$ cat src/rtl/riscv_pkg.sv
// Shared types and constants for the RV32 pipeline.
// Fetch-side bundles live here so decode can import them too.
package riscv_pkg;

  localparam int XLEN = 32;
  localparam logic [XLEN-1:0] NOP_INSTR = 32'h0000_0013;
  localparam logic [XLEN-1:0] RESET_PC_DEFAULT = 32'h0000_0000;

  typedef struct packed {
    logic [XLEN-1:0] pc;
    logic [XLEN-1:0] instr;
  } fetch_entry_t;

  typedef struct packed {
    logic            valid;
    logic [XLEN-1:0] pc;
    logic [XLEN-1:0] pc_plus4;
    logic [XLEN-1:0] instr;
  } if_id_t;

  function automatic logic [XLEN-1:0] align_word(
    input logic [XLEN-1:0] a
  );
    return {a[XLEN-1:2], 2'b00};
  endfunction

  function automatic if_id_t to_if_id(input fetch_entry_t e);
    if_id_t r;
    r.valid    = 1'b1;
    r.pc       = e.pc;
    r.pc_plus4 = e.pc + 32'd4;
    r.instr    = e.instr;
    return r;
  endfunction

endpackage

$ cat src/rtl/fetch_fifo.sv
// Prefetch buffer between instruction memory and the IF/ID register.
// Power-of-two depth so the pointers wrap naturally.
module fetch_fifo
  import riscv_pkg::*;
#(
  parameter int DEPTH = 2,
  localparam int AW = $clog2(DEPTH),
  localparam int CW = AW + 1
) (
  input  logic         clk,
  input  logic         rst,
  input  logic         clear,
  input  logic         push,
  input  logic         pop,
  input  fetch_entry_t din,
  output fetch_entry_t head,
  output logic [CW-1:0] count
);

  fetch_entry_t mem [DEPTH];
  logic [AW-1:0] wr_ptr;
  logic [AW-1:0] rd_ptr;

  always_ff @(posedge clk or negedge rst) begin
    if (!rst) begin
      wr_ptr <= '0;
      rd_ptr <= '0;
      count  <= '0;
    end else if (clear) begin
      wr_ptr <= '0;
      rd_ptr <= '0;
      count  <= '0;
    end else begin
      if (push) wr_ptr <= wr_ptr + AW'(1);
      if (pop)  rd_ptr <= rd_ptr + AW'(1);
      count <= count + CW'(push) - CW'(pop);
    end
  end

  always_ff @(posedge clk) begin
    if (push && !clear) mem[wr_ptr] <= din;
  end

  assign head = mem[rd_ptr];

endmodule

$ cat src/rtl/fetch_stage.sv
// Instruction fetch: PC, one-deep imem request, prefetch FIFO
// and the IF/ID register feeding decode.
module fetch_stage
  import riscv_pkg::*;
#(
  parameter logic [XLEN-1:0] RESET_PC = RESET_PC_DEFAULT,
  parameter int FIFO_DEPTH = 2
) (
  input  logic            clk,
  input  logic            rst,
  output logic            imem_req_valid,
  input  logic            imem_req_ready,
  output logic [XLEN-1:0] imem_addr,
  input  logic            imem_resp_valid,
  input  logic [XLEN-1:0] imem_resp_data,
  input  logic            stall_id,
  input  logic            redirect_valid,
  input  logic [XLEN-1:0] redirect_pc,
  output logic            if_id_valid,
  output logic [XLEN-1:0] if_id_instr,
  output logic [XLEN-1:0] if_id_pc,
  output logic [XLEN-1:0] if_id_pc_plus4
);

  localparam int CW = $clog2(FIFO_DEPTH) + 1;

  logic [XLEN-1:0] pc;
  logic [XLEN-1:0] tag_pc;
  logic            outstanding;
  logic            tag;
  logic            epoch;
  logic [CW-1:0]   count;
  fetch_entry_t    head;
  fetch_entry_t    resp_entry;
  if_id_t          if_id;

  logic hs;
  logic resp;
  logic accept;
  logic can_load;
  logic bypass;
  logic push;
  logic pop;

  // Only one request in flight, so occupancy+outstanding is just count.
  assign imem_req_valid = rst & ~outstanding & ~redirect_valid
                        & (count < CW'(FIFO_DEPTH));
  assign imem_addr = align_word(pc);

  assign hs       = imem_req_valid & imem_req_ready;
  assign resp     = imem_resp_valid & outstanding;
  assign accept   = resp & (tag == epoch) & ~redirect_valid;
  assign can_load = ~stall_id & ~redirect_valid;
  assign bypass   = accept & can_load & (count == '0);
  assign push     = accept & ~bypass;
  assign pop      = can_load & (count != '0);

  assign resp_entry = '{pc: tag_pc, instr: imem_resp_data};

  fetch_fifo #(.DEPTH(FIFO_DEPTH)) u_fifo (
    .clk   (clk),
    .rst   (rst),
    .clear (redirect_valid),
    .push  (push),
    .pop   (pop),
    .din   (resp_entry),
    .head  (head),
    .count (count)
  );

  always_ff @(posedge clk or negedge rst) begin
    if (!rst) begin
      pc          <= align_word(RESET_PC);
      outstanding <= 1'b0;
      tag         <= 1'b0;
      epoch       <= 1'b0;
      tag_pc      <= '0;
    end else begin
      if (resp) outstanding <= 1'b0;
      if (hs) begin
        pc          <= pc + 32'd4;
        outstanding <= 1'b1;
        tag         <= epoch;
        tag_pc      <= imem_addr;
      end
      // Retag any in-flight fetch as stale, even across back-to-back redirects.
      if (redirect_valid) begin
        epoch <= ~epoch;
        tag   <= epoch;
        pc    <= align_word(redirect_pc);
      end
    end
  end

  always_ff @(posedge clk or negedge rst) begin
    if (!rst) begin
      if_id <= '{valid: 1'b0, pc: '0, pc_plus4: '0, instr: NOP_INSTR};
    end else if (redirect_valid) begin
      if_id.valid <= 1'b0;
      if_id.instr <= NOP_INSTR;
    end else if (!stall_id) begin
      unique case (1'b1)
        bypass: if_id <= to_if_id(resp_entry);
        pop:    if_id <= to_if_id(head);
        default: begin
          if_id.valid <= 1'b0;
          if_id.instr <= NOP_INSTR;
        end
      endcase
    end
  end

  assign if_id_valid    = if_id.valid;
  assign if_id_instr    = if_id.instr;
  assign if_id_pc       = if_id.pc;
  assign if_id_pc_plus4 = if_id.pc_plus4;

endmodule

$ cat config.mk
export PLATFORM = asap7
export DESIGN_NAME = fetch_stage
export DESIGN_NICKNAME = d
export VERILOG_FILES = /design/src/rtl/riscv_pkg.sv /design/src/rtl/fetch_fifo.sv /design/src/rtl/fetch_stage.sv
export SDC_FILE = /design/constraint.sdc
export NUM_CORES = 1
export LEC_CHECK = 0
export ABC_AREA = 1
export ABC_CLOCK_PERIOD_IN_PS = 301
export BUFFER_PORTS_ARGS = -buffer_cell BUFx4_ASAP7_75t_R
export CAP_MARGIN = 20
export CELL_PAD_IN_SITES_DETAIL_PLACEMENT = 1
export CELL_PAD_IN_SITES_GLOBAL_PLACEMENT = 1
export CORE_MARGIN = 1
export CORE_UTILIZATION = 40
export CORNER = BC
export CTS_CLUSTER_SIZE = 14
export DETAILED_ROUTE_END_ITERATION = 6
export GPL_TIMING_DRIVEN = 1
export HOLD_SLACK_MARGIN = 2.0
export PLACE_DENSITY_LB_ADDON = 0.3
export SLEW_MARGIN = 20
export SYNTH_ARGS = -nofsm -noshare
export SYNTH_HDL_FRONTEND = slang
export SYNTH_SLANG_ARGS = --single-unit
export TNS_END_PERCENT = 1
$ cat constraint.sdc
# times in ps, capacitances in fF
create_clock -name clk -period 301 [get_ports clk]
set_clock_uncertainty 10 [all_clocks]
set_input_delay 60.2 -clock clk [delete_from_list [all_inputs] [get_ports clk]]
set_output_delay 60.2 -clock clk [all_outputs]
set_load 2 [all_outputs]
$ cat asap7_excerpts/config.mk
# From asap7/config.mk (excerpt)
# A value set with ?= is a default, which the design's own settings replace.
export DONT_USE_CELLS          = *x1p*_ASAP7* *xp*_ASAP7*
export DONT_USE_CELLS          += SDF* ICG*
export IO_PLACER_H             ?= M4
export IO_PLACER_V             ?= M5
export MIN_ROUTING_LAYER       ?= M2
export MIN_CLK_ROUTING_LAYER   ?= M4
export MAX_ROUTING_LAYER       ?= M7
$ cat asap7_excerpts/tech.lef
# From asap7/lef/asap7_tech_1x_201209.lef (excerpt)
LAYER M2
  TYPE ROUTING ;
  DIRECTION HORIZONTAL ;
  WIDTH 0.018 ;
  PITCH 0.045 0.036 ;
END M2
LAYER M3
  TYPE ROUTING ;
  DIRECTION VERTICAL ;
  PITCH 0.036 ;
  WIDTH 0.018 ;
END M3
LAYER M4
  TYPE ROUTING ;
  DIRECTION HORIZONTAL ;
  PITCH 0.048 ;
  WIDTH 0.024 ;
END M4
LAYER M5
  TYPE ROUTING ;
  DIRECTION VERTICAL ;
  PITCH 0.048 ;
  WIDTH 0.024 ;
END M5
LAYER M6
  TYPE ROUTING ;
  DIRECTION HORIZONTAL ;
  PITCH 0.064 ;
  WIDTH 0.032 ;
END M6
LAYER M7
  TYPE ROUTING ;
  DIRECTION VERTICAL ;
  PITCH 0.064 ;
  WIDTH 0.032 ;
  TYPE ROUTING ;
  DIRECTION VERTICAL ;
END M7
# From asap7/lef/asap7sc7p5t_28_R_1x_220121a.lef (excerpt)
SITE asap7sc7p5t
  CLASS CORE ;
  SIZE 0.054 BY 0.270 ;
END asap7sc7p5t
$ cat asap7_excerpts/setRC.tcl
# From asap7/setRC.tcl (excerpt)
# kohm/um and fF/um, for estimates until the routed wires are extracted.
set_layer_rc -layer M2 -resistance 4.62311E-02 -capacitance 1.84542E-01
set_layer_rc -layer M3 -resistance 3.63251E-02 -capacitance 1.53955E-01
set_layer_rc -layer M4 -resistance 2.03083E-02 -capacitance 1.89434E-01
set_layer_rc -layer M5 -resistance 1.93005E-02 -capacitance 1.71593E-01
set_layer_rc -layer M6 -resistance 1.18619E-02 -capacitance 1.76146E-01
set_layer_rc -layer M7 -resistance 1.25311E-02 -capacitance 1.47030E-01
set_wire_rc -signal -resistance 3.23151E-02 -capacitance 1.73323E-01
set_wire_rc -clock -resistance 5.13971E-02 -capacitance 1.44549E-01
$ cat asap7_excerpts/cells.lib
/* Excerpt of the cell library that the flow read, with its values unchanged. It holds, for a
   selection of cell families, the type with the most instances after synthesis of run 1. It also
   covers part of the worst setup path after synthesis of run 1. Delay tables are given for some
   arcs of that path, cut to the rows and columns near its slews and loads. Of an arc's conditions,
   only those that set its delay on the path are kept. All files have the units and conditions of
   the first. Everything else is left out. */
/* asap7/lib/NLDM/asap7sc7p5t_AO_RVT_FF_nldm_211120.lib.gz */
library (asap7sc7p5t_AO_RVT_FF_nldm_211120) {
  delay_model : table_lookup;
  capacitive_load_unit (1,ff);
  leakage_power_unit : "1pW";
  time_unit : "1ps";
  voltage_unit : "1V";
  nom_temperature : 0;
  nom_voltage : 0.77;
  operating_conditions (PVT_0P77V_0C) {
    process : 1;
    temperature : 0;
    voltage : 0.77;
  }
  lu_table_template (delay_template_7x7_x1) {
    variable_1 : input_net_transition;
    variable_2 : total_output_net_capacitance;
  }
  cell (AO21x1_ASAP7_75t_R) {
    area : 0.08748;
    leakage_power () {
      value : 82.0151;
    }
    pin (Y) {
      direction : output;
      function : "(A1 * A2) + (B)";
    }
    pin (A1) {
      direction : input;
      capacitance : 0.620008;
    }
    pin (A2) {
      direction : input;
      capacitance : 0.634173;
    }
    pin (B) {
      direction : input;
      capacitance : 0.634463;
    }
  }
  cell (AOI21x1_ASAP7_75t_R) {
    area : 0.11664;
    pin (Y) {
      direction : output;
      function : "(!A1 * !B) + (!A2 * !B)";
      timing () {
        related_pin : "A1";
        timing_sense : negative_unate;
        timing_type : combinational;
        cell_fall (delay_template_7x7_x1) {
          index_1 ("10, 20");
          index_2 ("5.76, 11.52");
          values ( \
            "17.986, 29.4438", \
            "21.0177, 32.4802" \
          );
        }
      }
    }
    pin (A1) {
      direction : input;
      capacitance : 1.23979;
    }
    pin (A2) {
      direction : input;
      capacitance : 1.08977;
    }
    pin (B) {
      direction : input;
      capacitance : 1.24162;
    }
  }
}
/* asap7/lib/NLDM/asap7sc7p5t_INVBUF_RVT_FF_nldm_220122.lib.gz */
library (asap7sc7p5t_INVBUF_RVT_FF_nldm_211120) {
  lu_table_template (delay_template_7x7_x1) {
    variable_1 : input_net_transition;
    variable_2 : total_output_net_capacitance;
  }
  cell (BUFx6f_ASAP7_75t_R) {
    area : 0.1458;
    pin (Y) {
      direction : output;
      function : "A";
      timing () {
        related_pin : "A";
        timing_sense : positive_unate;
        timing_type : combinational;
        cell_fall (delay_template_7x7_x1) {
          index_1 ("5, 10, 20");
          index_2 ("5.76, 11.52, 23.04");
          values ( \
            "13.293, 16.0337, 20.8956", \
            "14.9841, 17.745, 22.5971", \
            "18.0847, 20.795, 25.6444" \
          );
        }
      }
    }
    pin (A) {
      direction : input;
      capacitance : 1.33316;
    }
  }
  cell (INVx1_ASAP7_75t_R) {
    area : 0.04374;
    leakage_power () {
      value : 32.6162;
    }
    pin (Y) {
      direction : output;
      function : "!A";
    }
    pin (A) {
      direction : input;
      capacitance : 0.683716;
    }
  }
  cell (INVx2_ASAP7_75t_R) {
    area : 0.05832;
    pin (Y) {
      direction : output;
      function : "!A";
      timing () {
        related_pin : "A";
        timing_sense : negative_unate;
        timing_type : combinational;
        cell_fall (delay_template_7x7_x1) {
          index_1 ("10, 20, 40");
          index_2 ("1.44, 2.88, 5.76");
          values ( \
            "5.5889, 7.70026, 11.1566", \
            "7.02784, 9.84565, 14.151", \
            "8.81972, 12.6278, 18.3764" \
          );
        }
      }
    }
    pin (A) {
      direction : input;
      capacitance : 1.32045;
    }
  }
}
/* asap7/lib/NLDM/asap7sc7p5t_OA_RVT_FF_nldm_211120.lib.gz */
library (asap7sc7p5t_OA_RVT_FF_nldm_211120) {
  lu_table_template (delay_template_7x7_x1) {
    variable_1 : input_net_transition;
    variable_2 : total_output_net_capacitance;
  }
  cell (OAI21x1_ASAP7_75t_R) {
    area : 0.11664;
    pin (Y) {
      direction : output;
      function : "(!A1 * !A2) + (!B)";
      timing () {
        related_pin : "A2";
        timing_sense : negative_unate;
        timing_type : combinational;
        cell_rise (delay_template_7x7_x1) {
          index_1 ("5, 10");
          index_2 ("0.72, 1.44");
          values ( \
            "7.62249, 9.5004", \
            "8.79694, 10.7015" \
          );
        }
      }
    }
    pin (A1) {
      direction : input;
      capacitance : 1.23921;
    }
    pin (A2) {
      direction : input;
      capacitance : 1.07892;
    }
    pin (B) {
      direction : input;
      capacitance : 1.37889;
    }
  }
}
/* asap7/lib/NLDM/asap7sc7p5t_SIMPLE_RVT_FF_nldm_211120.lib.gz */
library (asap7sc7p5t_SIMPLE_RVT_FF_nldm_250407) {
  lu_table_template (delay_template_7x7) {
    variable_1 : input_net_transition;
    variable_2 : total_output_net_capacitance;
  }
  cell (NAND2x1_ASAP7_75t_R) {
    area : 0.08748;
    pin (Y) {
      direction : output;
      function : "(!A) + (!B)";
      timing () {
        related_pin : "A";
        timing_sense : negative_unate;
        timing_type : combinational;
        cell_rise (delay_template_7x7) {
          index_1 ("10, 20, 40");
          index_2 ("0.72, 1.44, 2.88, 5.76");
          values ( \
            "9.39398, 11.4082, 15.3268, 23.0008", \
            "12.2943, 14.6909, 18.764, 26.4519", \
            "16.4925, 19.5726, 24.8797, 33.49" \
          );
        }
      }
    }
    pin (A) {
      direction : input;
      capacitance : 1.07898;
    }
    pin (B) {
      direction : input;
      capacitance : 1.08055;
    }
  }
  cell (NOR2x1_ASAP7_75t_R) {
    area : 0.08748;
    cell_leakage_power : 45.8729;
    leakage_power () {
      value : 45.8729;
    }
    pin (Y) {
      direction : output;
      function : "(!A * !B)";
    }
    pin (A) {
      direction : input;
      capacitance : 1.08944;
    }
    pin (B) {
      direction : input;
      capacitance : 1.10419;
    }
  }
  cell (NOR2x2_ASAP7_75t_R) {
    area : 0.1458;
    pin (Y) {
      direction : output;
      function : "(!A * !B)";
      timing () {
        related_pin : "A";
        timing_sense : negative_unate;
        timing_type : combinational;
        cell_rise (delay_template_7x7) {
          index_1 ("5, 10");
          index_2 ("1.44, 2.88, 5.76, 11.52");
          values ( \
            "6.8297, 8.7579, 12.5229, 19.9704", \
            "8.0315, 10.0268, 13.8147, 21.2859" \
          );
        }
      }
    }
    pin (A) {
      direction : input;
      capacitance : 2.10831;
    }
    pin (B) {
      direction : input;
      capacitance : 2.22658;
    }
  }
  cell (XOR2x2_ASAP7_75t_R) {
    area : 0.16038;
    pin (Y) {
      direction : output;
      function : "(A * !B) + (!A * B)";
      timing () {
        related_pin : "A";
        timing_sense : negative_unate;
        timing_type : combinational;
        when : "B";
        cell_fall (delay_template_7x7) {
          index_1 ("5, 10, 20, 40");
          index_2 ("1.44, 2.88");
          values ( \
            "19.1436, 21.2926", \
            "20.5074, 22.6615", \
            "22.6027, 24.7534", \
            "25.2016, 27.3556" \
          );
        }
      }
    }
    pin (A) {
      direction : input;
      capacitance : 0.995826;
    }
    pin (B) {
      direction : input;
      capacitance : 1.08174;
    }
  }
}
# Word-level counts from Yosys, hierarchy flattened
# Memories as Yosys holds them, arrays and structs flattened.
# Index checks and enable logic that the tools add are counted.
# op_classes
reduce_logical,11
bitwise,17
mux,19
eq_ne,2
addsub,7
n_lt_le_gt_ge,1
# ops
cell,count
$pmux W64 S2,1
$mux W97,1
$add A32 B3 Y32 const B,3
$mux W32,3
$pmux W32 S2,1
$and A1 B1 Y1,12
$mux W1,12
$reduce_bool A2 Y1,6
$not A1 Y1,5
$reduce_and A3 Y1,1
$add A1 B1 Y1 const B,2
$add A2 B1 Y2,1
$logic_not A2 Y1,1
$lt A2 B2 Y1 const B,1
$mux W2,1
$ne A2 B1 Y1 const B,1
$reduce_or A2 Y1,1
$sub A2 B1 Y2,1
$eq A1 B1 Y1,1
$logic_and A1 B1 Y1,1
$logic_not A1 Y1,1
# totals
mem_bits_rw,124
regBits,166
input_bits,70
wordCells,70
mem_count,1
# mem_list
memory,depth,word_bits,rd,rd_ports_with_merged_regs,write_ports,line,rtl
u_fifo.mem,2,62,1,0,1,fetch_fifo.sv:20,fetch_entry_t mem [DEPTH];

# Logic depth before layout (Yosys ltp)
# Gate-level depths: netlist of run 1.
# logic_depth
word_depth,10
mapped_depth,14
depth_no_buf,13

# Modules after synthesis
# From an unflattened synthesis of run 1, not the netlist that was laid out.
# unflattened
cells_unflattened,1739
hier_area_um2,229.766
# by_module_without_submodules
mod,cells_each,seq_area_each_um2,instances,area_each_um2
fetch_stage,1095,59.895,1,146.033
fetch_fifo,644,38.841,1,83.733

# Worst setup path before layout of run 1
# Ideal clock, no wire load.
# synth_path
path_kind,input to register
startpoint,input port redirect_valid
endpoint,register if_id (netlist bit if_id_pc_plus4[16])
slack_ps,23.2
t_required_ps,275.7
setup_time_ps,15.3
t_arrival_ps,252.5
cell_stages,13
cell_sequence,BUFx6f > NOR2x2 > NAND2x2 > INVx6 > BUFx12f > AOI21x1 > NAND2x2 > INVx1 > NAND2x1 > INVx2 > NAND2x1 > XOR2x2 > OAI21x1
# synth_between
elab_chain_len,6
elab_cells_between_ends,9
# synth_lines
item,line,rtl
"start, declared",fetch_stage.sv:17,"input logic redirect_valid,"
$not A1 Y1 (no line) *,--,
$and A1 B1 Y1 (on tied branches),"fetch_stage.sv:52, fetch_stage.sv:53",
$and A1 B1 Y1 (2 in a row),fetch_stage.sv:54,assign bypass = accept & can_load & (count == '0);
$reduce_bool A2 Y1 (no line),--,
$reduce_and A3 Y1 (no line),--,
"end signal, assigned",fetch_stage.sv:97,"if_id <= '{valid: 1'b0, pc: '0, pc_plus4: '0, instr: NOP_INSTR};"
"end signal, assigned",fetch_stage.sv:103,bypass: if_id <= to_if_id(resp_entry);
"end signal, assigned",fetch_stage.sv:104,pop: if_id <= to_if_id(head);
"end, declared",fetch_stage.sv:35,if_id_t if_id;
# Mark *: on every way between the ends. The rest lies on a longest branch, timed or not. The select of a mux whose other input is x is not followed.
# A chain may end at the register's enable or synchronous reset.

# Final worst setup path of run 1
# layout_path
startpoint,register u_fifo.count[1]
endpoint,register if_id (netlist bit if_id_pc_plus4[28])
# layout_between
elab_chain_len,4
elab_cells_between_ends,7
# layout_lines
item,line,rtl
"start, declared",fetch_fifo.sv:17,output logic [CW-1:0] count
"start signal, assigned",fetch_fifo.sv:36,count <= count + CW'(push) - CW'(pop);
$logic_not A2 Y1 or $reduce_bool A2 Y1 (tied branches),"fetch_stage.sv:54, fetch_stage.sv:56",
$and A1 B1 Y1 (on tied branches),"fetch_stage.sv:54, fetch_stage.sv:56",
$reduce_bool A2 Y1 (no line),--,
$reduce_and A3 Y1 (no line),--,
# Several ways; a longest one is shown, not always the timed one. The select of a mux whose other input is x is not followed.

# Use of the excerpt's cells after synthesis of run 1
# synth_cells_by_type
lib_cell,count,area_um2
NOR2x1,336,29.393
AO21x1,281,24.582
INVx1,213,9.317
NAND2x1,122,10.673
AOI21x1,105,12.247
OAI21x1,69,8.048
XOR2x2,25,4.010
NOR2x2,9,1.312
INVx2,5,0.292
BUFx6f,3,0.437
types not in the excerpt (30),543,123.128
all cells,1711,223.438

# Cell delays on the worst setup path before layout of run 1
# Ideal clock, no wire load.
# synth_path_start
path_kind,input to register
input_arrival_ps,60.2
# synth_arcs
lib_cell,pins,edges,input_transition_ps,load_fF,cell_delay_ps,out_arrival_ps
BUFx6f,A -> Y,fall -> fall,0.0,6.86,12.1,72.3
NOR2x2,A -> Y,fall -> rise,9.2,3.49,10.6,82.9
NAND2x2,B -> Y,rise -> fall,13.9,12.58,19.4,102.3
INVx6,A -> Y,fall -> rise,32.1,13.69,17.1,119.4
BUFx12f,A -> Y,rise -> rise,21.6,12.23,18.1,137.6
AOI21x1,A1 -> Y,rise -> fall,11.1,5.98,18.8,156.3
NAND2x2,A -> Y,fall -> rise,31.6,2.72,17.1,173.5
INVx1,A -> Y,rise -> fall,18.9,2.33,12.5,185.9
NAND2x1,A -> Y,fall -> rise,15.6,3.29,18.4,204.3
INVx2,A -> Y,rise -> fall,25.7,2.33,9.5,213.8
NAND2x1,A -> Y,fall -> rise,11.5,0.92,10.4,224.1
XOR2x2,A -> Y,rise -> fall,11.7,1.08,20.3,244.5
OAI21x1,A2 -> Y,fall -> rise,7.8,0.62,8.0,252.5
# synth_path_end
t_arrival_ps,252.5
t_required_ps,275.7
slack_ps,23.2

==> out/metrics.cfg, run 1 <==
[min_path]
min_path_cells=4
hold_start=redirect_pc[19]
hold_class=in -> reg
hold_end=pc[19]

[clock_tree]
clock_latency_ps=72
clkSinkCount=284
cts_resized=0
cts_setup_buffers=0
cts_tree=done
cts_made_buffers=24
cts_hold_buf=43
ctsLongestPathBuffers=3
clkSlewWorstSetupHoldPaths_ps=12
htree_levels=1
cts_root_buffer=BUFx8

[finish]
layout-drive-gt1-share=0.233
nets=2202
syn2layout_area_growth_pct=21.0
diodes=0

[sta]
hold_slack_ps=9.38
setup_tns_ps=0
final.period_utilization=0.955
post-route-min-period_ps=288
clock.fmax_mhz=3480
grt_setup_unrepaired=false
maxSlewHeadroom=0.511
finalHoldViolCount=0
setup_violations=0
slew_violations=0
tightestPinTransition_ps=156

[grt]
overflow=0
grt_pass1_vias=15200
grt.busiest_layer=M2
grt_util_m4=0.0201
use_m3=0.186
grt_start_max_net_pins=76
grt_use_m2=0.236
grt_pass1_wl_um=7940
track_usage=0.0934

[yosys]
ys_seq_elements=284
synth_warnings=1
seq_area_frac_synth=0.433
syn_area_um2=223
ys.flop_type=DFFASRHQNx1
synth_cell_type_count=40
synthArstFlopShare=0.563
syn_inst=1711
avgSynthCellArea_um2=0.131

[setup_path]
worst_path_most_repeated_cell=NAND2x1
cpMaxStageDelayCell=DFFASRHQNx1
crit_type=reg -> reg
r2r_end=if_id_pc_plus4[28]
path_cells=NAND2x2 -> BUFx6f -> BUFx3 -> AOI21x1 -> INVx1 -> OAI21x1 -> NAND2x1 -> NOR2x1 -> NAND2x1 -> NOR2x1 -> NAND2x1 -> AOI21x1 -> NAND2x1
crit_fanout=20
required_ps=342
startpoint_type=flop
cp.arrival_ps=329
rr_worst_depth=13
slowest_delay_ps=51
end_kind=flop
rrSetupSlack_ps=13
r2r_start=u_fifo.count[1]

[pwr]
ir_worst_vdd_uv=6430
p_leak_nw=152
p_per_area_mw_per_mm2=21700

[floorplanning]
core-area_um2=554
fp.dieArea_um2=657
rows=87
io_pins=200
fp.dieW_um=25.6
start_util=0.403
die_y_um=25.6

[routing]
avgViaCountPerCell=6.74
postRouteAntennaNets=0
totalWireLength_um=5090
routed-via-count=15700
first_iter_violations=269
routedWlPerCell_um=2.19
drc=0
dr.pass1.iters=4

[placed_design]
portBuffers=191
place_congestion=0.553
dpl.hpwl_um=3800

[run]
cap_violations=0

[status]
outcome=complete, no violations

==> cells in the mapped netlist (2+ instances only) <==
library cell	count	area (um^2)
AND2x2	24	2.10
AND3x1	13	1.14
AND4x1	3	0.306
AND5x1	2	0.233
AO21x1	281	24.6
AO221x1	6	0.875
AO22x1	18	2.36
AO32x1	2	0.233
AOI21x1	105	12.2
AOI22x1	8	1.17
BUFx2	84	6.12
BUFx3	17	1.49
BUFx6f	3	0.437
DFFASRHQNx1	160	60.7
DFFHQNx1	124	36.2
INVx1	213	9.32
INVx2	5	0.292
NAND2x1	122	10.7
NAND2x2	10	1.46
NAND3x1	8	1.28
NOR2x1	336	29.4
NOR2x2	9	1.31
NOR3x1	4	0.642
OA211x2	3	0.350
OA21x2	32	3.27
OAI21x1	69	8.05
OR2x2	3	0.262
OR4x1	7	0.714
XNOR2x2	3	0.481
XOR2x1	3	0.525
XOR2x2	25	4.01
==> worst max-delay path: cells and delay by family, from the launching register on <==
kind	cells	cell delay (ps)
AO/OA/AOI/OAI	3	36
buffers and inverters	3	61
flip-flops	1	51
AND/OR/NAND/NOR	7	97
==> registers in the layout, indices dropped and copies added, names as in the netlist, 2 cells and up <==
name / count
if_id_pc: 30
pc: 30
u_fifo.count: 2
if_id_pc_plus4: 30
if_id_instr: 32
u_fifo.mem: 124
tag_pc: 30
==> routing by layer <==
layer	up-vias	wire, um
M1	6116	-
M2	8791	2170
M3	629	2420
M4	117	388
M5	0	106
M6	0	0
M7	-	0
==> how the worst max path moves through the flow <==
stage / start / to / slack [ps]
floorplan: redirect_valid / if_id_pc_plus4[16] / 23
global placement: redirect_valid / if_id_pc_plus4[31] / -1
detailed placement: redirect_valid / if_id_pc_plus4[31] / -5
CTS: u_fifo.count[1] / if_id_pc_plus4[28] / 17
global route: u_fifo.count[0] / if_id_pc_plus4[15] / 0.4
finish: u_fifo.count[1] / if_id_pc_plus4[28] / 13
==> through the flow <==
stage / power [mW] / std cells / worst slack, ps / instance area [um^2] / util
floorplan: 3.96 / 1875 / 23.2 / 231 / -
global placement: 4.53 / 2237 / -1.00 / 258 / 0.466
detailed placement: 4.57 / 2237 / -4.75 / 258 / 0.466
CTS: 5.92 / 2322 / 16.8 / 270 / 0.488
global route: 6.08 / 2322 / 0.415 / 270 / 0.488
finish: 5.88 / 2322 / 13.4 / 270 / 0.488
==> cell families (layout without fill, tap and decap cells) <==
kind of cell | after synthesis | after routing | share of synthesized area
compound gates | 525 | 525 | 0.238
other cells | 2 | 166 | 0.000392
flops | 284 | 284 | 0.433
simple gates | 544 | 544 | 0.224
buf+inv | 325 | 598 | 0.0812
xor+xnor | 31 | 31 | 0.0224
==> layout make-up <==
type | count | area, um^2
Clock buffer | 41 | 8.75
Clock inverter | 1 | 0.146
Fill cell | 3706 | 284
Inverter | 219 | 9.74
Multi-Input combinational cell | 1100 | 109
Sequential cell | 284 | 96.8
Tap cell | 174 | 5.07
Tie cell | 166 | 7.26
Timing Repair Buffer | 337 | 33.9
==> cells in the final DEF, fill, tap and decap left out, drive strengths merged, types with 9 or more instances in the layout <==
cell type | Yosys | layout
AO22 | 18 | 18
OAI21 | 69 | 69
INV | 219 | 220
DFFHQN | 124 | 124
NOR2 | 345 | 345
XOR2 | 28 | 28
AND3 | 13 | 13
NAND2 | 132 | 132
AND2 | 24 | 24
AOI21 | 105 | 105
OA21 | 32 | 32
AO21 | 281 | 281
BUF | 106 | 378
TIEHI | 1 | 160
NAND3 | 9 | 9
DFFASRHQN | 160 | 160
==> where the power goes <==
| group | switching, mW | internal (mW) |
|---|---|---|
| logic | 1.05 | 1.11 |
| registers | 0.359 | 2.03 |
| clock network | 0.555 | 0.784 |
No activity file was read; power rests on OpenSTA's default activity.
==> inputs of run 2 (changes only) <==
ABC_CLOCK_PERIOD_IN_PS = 245   (was 301)
CORE_MARGIN = not set   (was 1)
clock period = 245 ps   (was 301 ps; I/O delays follow)
==> run 2 against run 1 <==
Against the previous run: register-to-register slack got worse by 38 ps; die area unchanged; total power is 26% higher; first-iteration DRC count down 26%; clock power is 23% higher; maximum frequency increased by 6.8%; critical endpoint is now if_id_pc_plus4[14]; count of clock-buffer cells in the layout is 2 higher; the flow now finishes with violations (negative setup slack).
==> out/metrics.cfg, run 2 (synthesis results as in run 1) <==
[pwr]
power_frac_seq=0.396
p_int_mw=4.94
p_leak_nw=170
p_sw_mw=2.46
p_per_area_mw_per_mm2=25700
p_clk_frac=0.224
finalPower_mw=7.40
ir_worst_vdd_uv=8500
p_sw_frac=0.332
combPwrFrac=0.380

[routing]
routedWlPerCell_um=2.15
wl_m4_um=425
avgViaCountPerCell=6.62
postRouteAntennaNets=0
m2_length_um=2240
dr.pass1.iters=3
totalWireLength_um=5360
drc=0
routed-via-count=16500
first_iter_violations=200
m3WireLength_um=2580

[setup_path]
path_cells=NAND2x2 -> NAND2x2 -> BUFx3 -> NAND2x2 -> OAI21x1 -> NAND2x2 -> NOR2x2 -> BUFx6f -> NAND3x2 -> XOR2x2 -> AO21x1
cp_num_buf_inv=2
rrSetupSlack_ps=-24
end_kind=flop
required_ps=290
crit_fanout=5
cp_top_family=simple AND/OR/NAND/NOR gates
cpMaxStageDelayCell=DFFASRHQNx1
r2r_start=u_fifo.count[1]
cp.arrival_ps=315
worst_path_most_repeated_cell=NAND2x2
r2r_end=if_id_pc_plus4[14]
startpoint_type=flop
rr_worst_depth=11
crit_type=reg -> reg
slowest_delay_ps=49

[sta]
clock.fmax_mhz=3710
slew_violations=0
setup_violations=78
setup_tns_ps=-647
final.period_utilization=1.10
finalHoldViolCount=0
tightestPinTransition_ps=226
maxSlewHeadroom=0.295
post-route-min-period_ps=269
hold_slack_ps=6.18
fin_ws_ps=-24.2
grt_setup_unrepaired=true

[placed_design]
place_congestion=0.559
pre_cts_slack_ps=-35.0
dpl.hpwl_um=4000
portBuffers=191

[min_path]
min_path_cells=4
hold_class=in -> reg
hold_start=imem_resp_valid
hold_end=outstanding

[clock_tree]
clkSlewWorstSetupHoldPaths_ps=11
cts_made_buffers=24
cts_tree=done
clock_latency_ps=72
cts_root_buffer=BUFx8
ctsLongestPathBuffers=3
clkSinkCount=284
htree_levels=1

[floorplanning]
die_y_um=25.6
core-area_um2=554
rows=87
start_util=0.403
fp.dieW_um=25.6
io_pins=200
fp.dieArea_um2=657

[finish]
layout-drive-gt1-share=0.297
layout_common_cells=NOR2x1, AO21x1, INVx1
mostFrequentLayoutCell=NOR2x1
diodes=0
syn2layout_area_growth_pct=28.8
top_register=u_fifo.mem
fillers=3834
largest_reg_flops=124
fin_util=0.519
nets=2376

[grt]
grt_pass1_wl_um=8480
grt_pass1_vias=16000
grt_start_max_net_pins=79
overflow=0
track_usage=0.0991

[run]
cap_violations=0

[status]
violations=negative setup slack
outcome=finished with violations

## run 2: cell types whose count changed in the layout (fill, tap and decap cells not counted), moves of 3 or more
cell | before | now
NAND2x2 | 11 | 15
BUFx2 | 59 | 125
BUFx6f | 33 | 62
BUFx3 | 69 | 143
INVx1 | 212 | 209
NAND2x1 | 121 | 117
BUFx12f | 0 | 4
## run 2: worst reg2reg max path, stage delays in order (launching register included)
cell	delay, ps
DFFASRHQNx1	49
NAND2x2	18
NAND2x2	19
BUFx3	22
NAND2x2	8
OAI21x1	17
NAND2x2	22
NOR2x2	19
BUFx6f	19
NAND3x2	10
XOR2x2	28
AO21x1	13
## run 2: final cells by class
type | instances | area [um^2] | area share
repair buffers | 510 | 50.3 | 0.175
clock inverters | 1 | 0.146 | 0.000507
repair inverters | 1 | 0.0875 | 0.000304
multi-input cells | 1100 | 109 | 0.380
well taps | 174 | 5.07 | 0.0176
tie cells | 166 | 7.26 | 0.0252
inverters | 219 | 9.81 | 0.0341
clock buffers | 43 | 8.89 | 0.0309
flip-flops and latches | 284 | 96.8 | 0.336
## run 2: timing repair
action,4_1_cts,5_1_grt
endpoints found under the hold margin,133,0
setup buffers,3,6
resized for setup,17,33
gates cloned,1,0
hold buffers,107,0
endpoints found under the setup margin,75,196
pin swaps,14,17
## run 2: metal layers
layer / track usage / part of all wire / up-vias
M7: 0 / 0 / -
M6: 0 / 0 / 0
M5: 0.0151 / 0.022 / 0
M4: 0.0211 / 0.079 / 129
M3: 0.200 / 0.48 / 724
M2: 0.247 / 0.42 / 9218
M1: - / - / 6465
## run 2: how the worst max path moves through the flow
stage / endpoint / startpoint / depth (start not counted) / slack, ps
floorplan: if_id_pc_plus4[15] / redirect_valid / 12 / -19
global placement: if_id_pc_plus4[31] / stall_id / 12 / -30
detailed placement: if_id_pc_plus4[31] / stall_id / 12 / -35
CTS: if_id_pc_plus4[28] / u_fifo.count[1] / 13 / -17
global route: if_id_pc_plus4[28] / u_fifo.count[1] / 14 / -33
finish: if_id_pc_plus4[14] / u_fifo.count[1] / 11 / -24
## run 2: power groups by stage
| stage | registers, mW | clock network (mW) | logic (mW) |
|---|---|---|---|
| after global placement | 2.96 | 0 | 2.73 |
| after global routing | 2.97 | 1.73 | 2.96 |
| after floorplan | 2.92 | 0 | 1.94 |
| final | 2.93 | 1.65 | 2.81 |
| after detailed placement | 2.97 | 0 | 2.77 |
| after CTS | 2.93 | 1.68 | 2.82 |
## run 2: metrics by stage
stage	area, um^2	cells
floorplan	231	1875
global placement	268	2338
detailed placement	268	2338
CTS	286	2492
global route	288	2498
finish	288	2498
==> inputs of run 3 (changes only) <==
CORE_ASPECT_RATIO = 0.7   (was not set)
CORE_MARGIN = 1   (was not set)
CORE_UTILIZATION = 43   (was 40)
==> run 3 against run 2 <==
Against the previous run: the run still ends with negative setup slack unresolved; flip-flop and latch count unchanged; critical endpoint is now if_id_pc_plus4[15]; cell area up 0.23%; final cell count up 0.60%; register-to-register slack worse by 2 ps; largest cell class unchanged; setup slack worse by 1.6 ps; sequential share of layout area down 0.077 points; via count up 1.8%; maximum frequency down 0.60%.
==> out/metrics.cfg, run 3 (synthesis results as in run 1) <==
[pwr]
p_int_mw=4.95
p_clk_frac=0.223
combPwrFrac=0.383
ir_worst_vdd_uv=10800
p_sw_frac=0.334
p_per_area_mw_per_mm2=25800
power_frac_seq=0.394
p_leak_nw=170
p_sw_mw=2.48

[placed_design]
pre_cts_slack_ps=-42.3
placed_cell_area_um2=268
dpl.hpwl_um=4110
place_congestion=0.570
portBuffers=191

[grt]
overflow=0
grt_pass1_vias=16100
grt_start_max_net_pins=87
grt_pass1_wl_um=8620
track_usage=0.108

[clock_tree]
cts_tree=done
clkSinkCount=284
clock_latency_ps=71
htree_levels=1
cts_made_buffers=24
ctsLongestPathBuffers=3
clkSlewWorstSetupHoldPaths_ps=12
cts_root_buffer=BUFx8

[setup_path]
cp.arrival_ps=315
crit_fanout=11
startpoint_type=flop
rr_worst_depth=11
end_kind=flop
required_ps=290
crit_type=reg -> reg

[finish]
fillers=3694
mostFrequentLayoutCell=NOR2x1
syn2layout_area_growth_pct=29.1
final_area_um2=288
diodes=0
nets=2389
top_register=u_fifo.mem
largest_reg_flops=124
layout-drive-gt1-share=0.304
fin_util=0.561
layout_common_cells=NOR2x1, AO21x1, INVx1

[routing]
routed-via-count=16800
totalWireLength_um=5520
avgViaCountPerCell=6.70
drc=0
postRouteAntennaNets=0
first_iter_violations=395
routedWlPerCell_um=2.20
dr.pass1.iters=4

[sta]
tightestPinTransition_ps=256
fin_ws_ps=-25.8
slew_violations=0
setup_tns_ps=-833
clock.fmax_mhz=3690
hold_slack_ps=6.25
setup_violations=99
finalHoldViolCount=0
final.period_utilization=1.11
post-route-min-period_ps=271
maxSlewHeadroom=0.200
grt_setup_unrepaired=true

[floorplanning]
start_util=0.434
io_pins=200
fp.dieW_um=29.2
core-area_um2=514
fp.dieArea_um2=616
rows=70
die_y_um=21.1

[status]
outcome=finished with violations
violations=negative setup slack

[run]
cap_violations=0

[min_path]
hold_class=in -> async

-- run 3: changes by cell type in the layout (fill, tap and decap cells not counted), moves of 3 or more --
cell     change
NAND2x2      +3
BUFx3       +19
INVx2        +4
BUFx6f       -9
INVx1        -3
NAND2x1      -3
-- run 3: layout make-up --
| cell class | instances | area (um^2) | area share |
|---|---|---|---|
| clock buffers | 43 | 8.89 | 0.0308 |
| well taps | 176 | 5.13 | 0.0178 |
| flip-flops and latches | 284 | 96.8 | 0.336 |
| clock inverters | 1 | 0.146 | 0.000506 |
| tie cells | 166 | 7.26 | 0.0252 |
| inverters | 219 | 9.84 | 0.0341 |
| multi-input cells | 1100 | 110 | 0.380 |
| repair buffers | 522 | 50.6 | 0.175 |
| repair inverters | 2 | 0.175 | 0.000607 |
-- run 3: repair_timing --
action | in CTS | in global routing
setup buffers | 9 | 6
hold buffers | 109 | 0
hold endpoints to repair | 131 | 0
gates cloned | 2 | 0
pin swaps | 29 | 21
setup endpoints to repair | 64 | 198
resized for setup | 17 | 25
-- run 3: critical path: stages (launching register included) --
cell and delay [ps]:
DFFASRHQNx1 48, NAND2x2 19, BUFx6f 21, BUFx6f 19
AOI21x1 9, AOI21x1 19, NOR2x2 17, NAND2x2 14
NOR2x1 13, NAND2x2 23, XOR2x1 20, AO21x1 15
-- run 3: path summary, 6_finish.rpt --
check	startpoint	endpoint	slack (ps)
setup / recovery	u_fifo.count[1]	if_id_pc_plus4[15]	-26
hold reg to reg	if_id_pc_plus4[2]	if_id_pc_plus4[2]	29
min in group clk	imem_resp_data[19]	if_id_instr[19]	8
max in group asynchronous	rst	pc[4]	102
setup reg to reg	u_fifo.count[1]	if_id_pc_plus4[15]	-26
hold / removal	rst	if_id_instr[19]	6
-- run 3: through the flow --
step | power [mW] | cells
2_1_floorplan | 4.86 | 1875
3_3_place_gp | 5.69 | 2345
3_5_place_dp | 5.74 | 2345
4_1_cts | 7.45 | 2507
5_1_grt | 7.69 | 2513
6_report | 7.43 | 2513
-- run 3: layer usage --
metal  routed length [um]  global-route usage  vias up
M2                   2380               0.281     9393
M7                      0                   0        -
M1                      -                   -     6492
M4                    479              0.0253      154
M5                    143              0.0159        0
M3                   2520               0.206      790
M6                      0                   0        0
-- run 3: power by group through the flow --
| stage | combinational, mW | sequential [mW] | clock (mW) |
|---|---|---|---|
| floorplan | 1.94 | 2.92 | 0 |
| global placement | 2.73 | 2.96 | 0 |
| detailed placement | 2.77 | 2.97 | 0 |
| CTS | 2.84 | 2.93 | 1.68 |
| global route | 2.99 | 2.96 | 1.73 |
| finish | 2.84 | 2.93 | 1.66 |
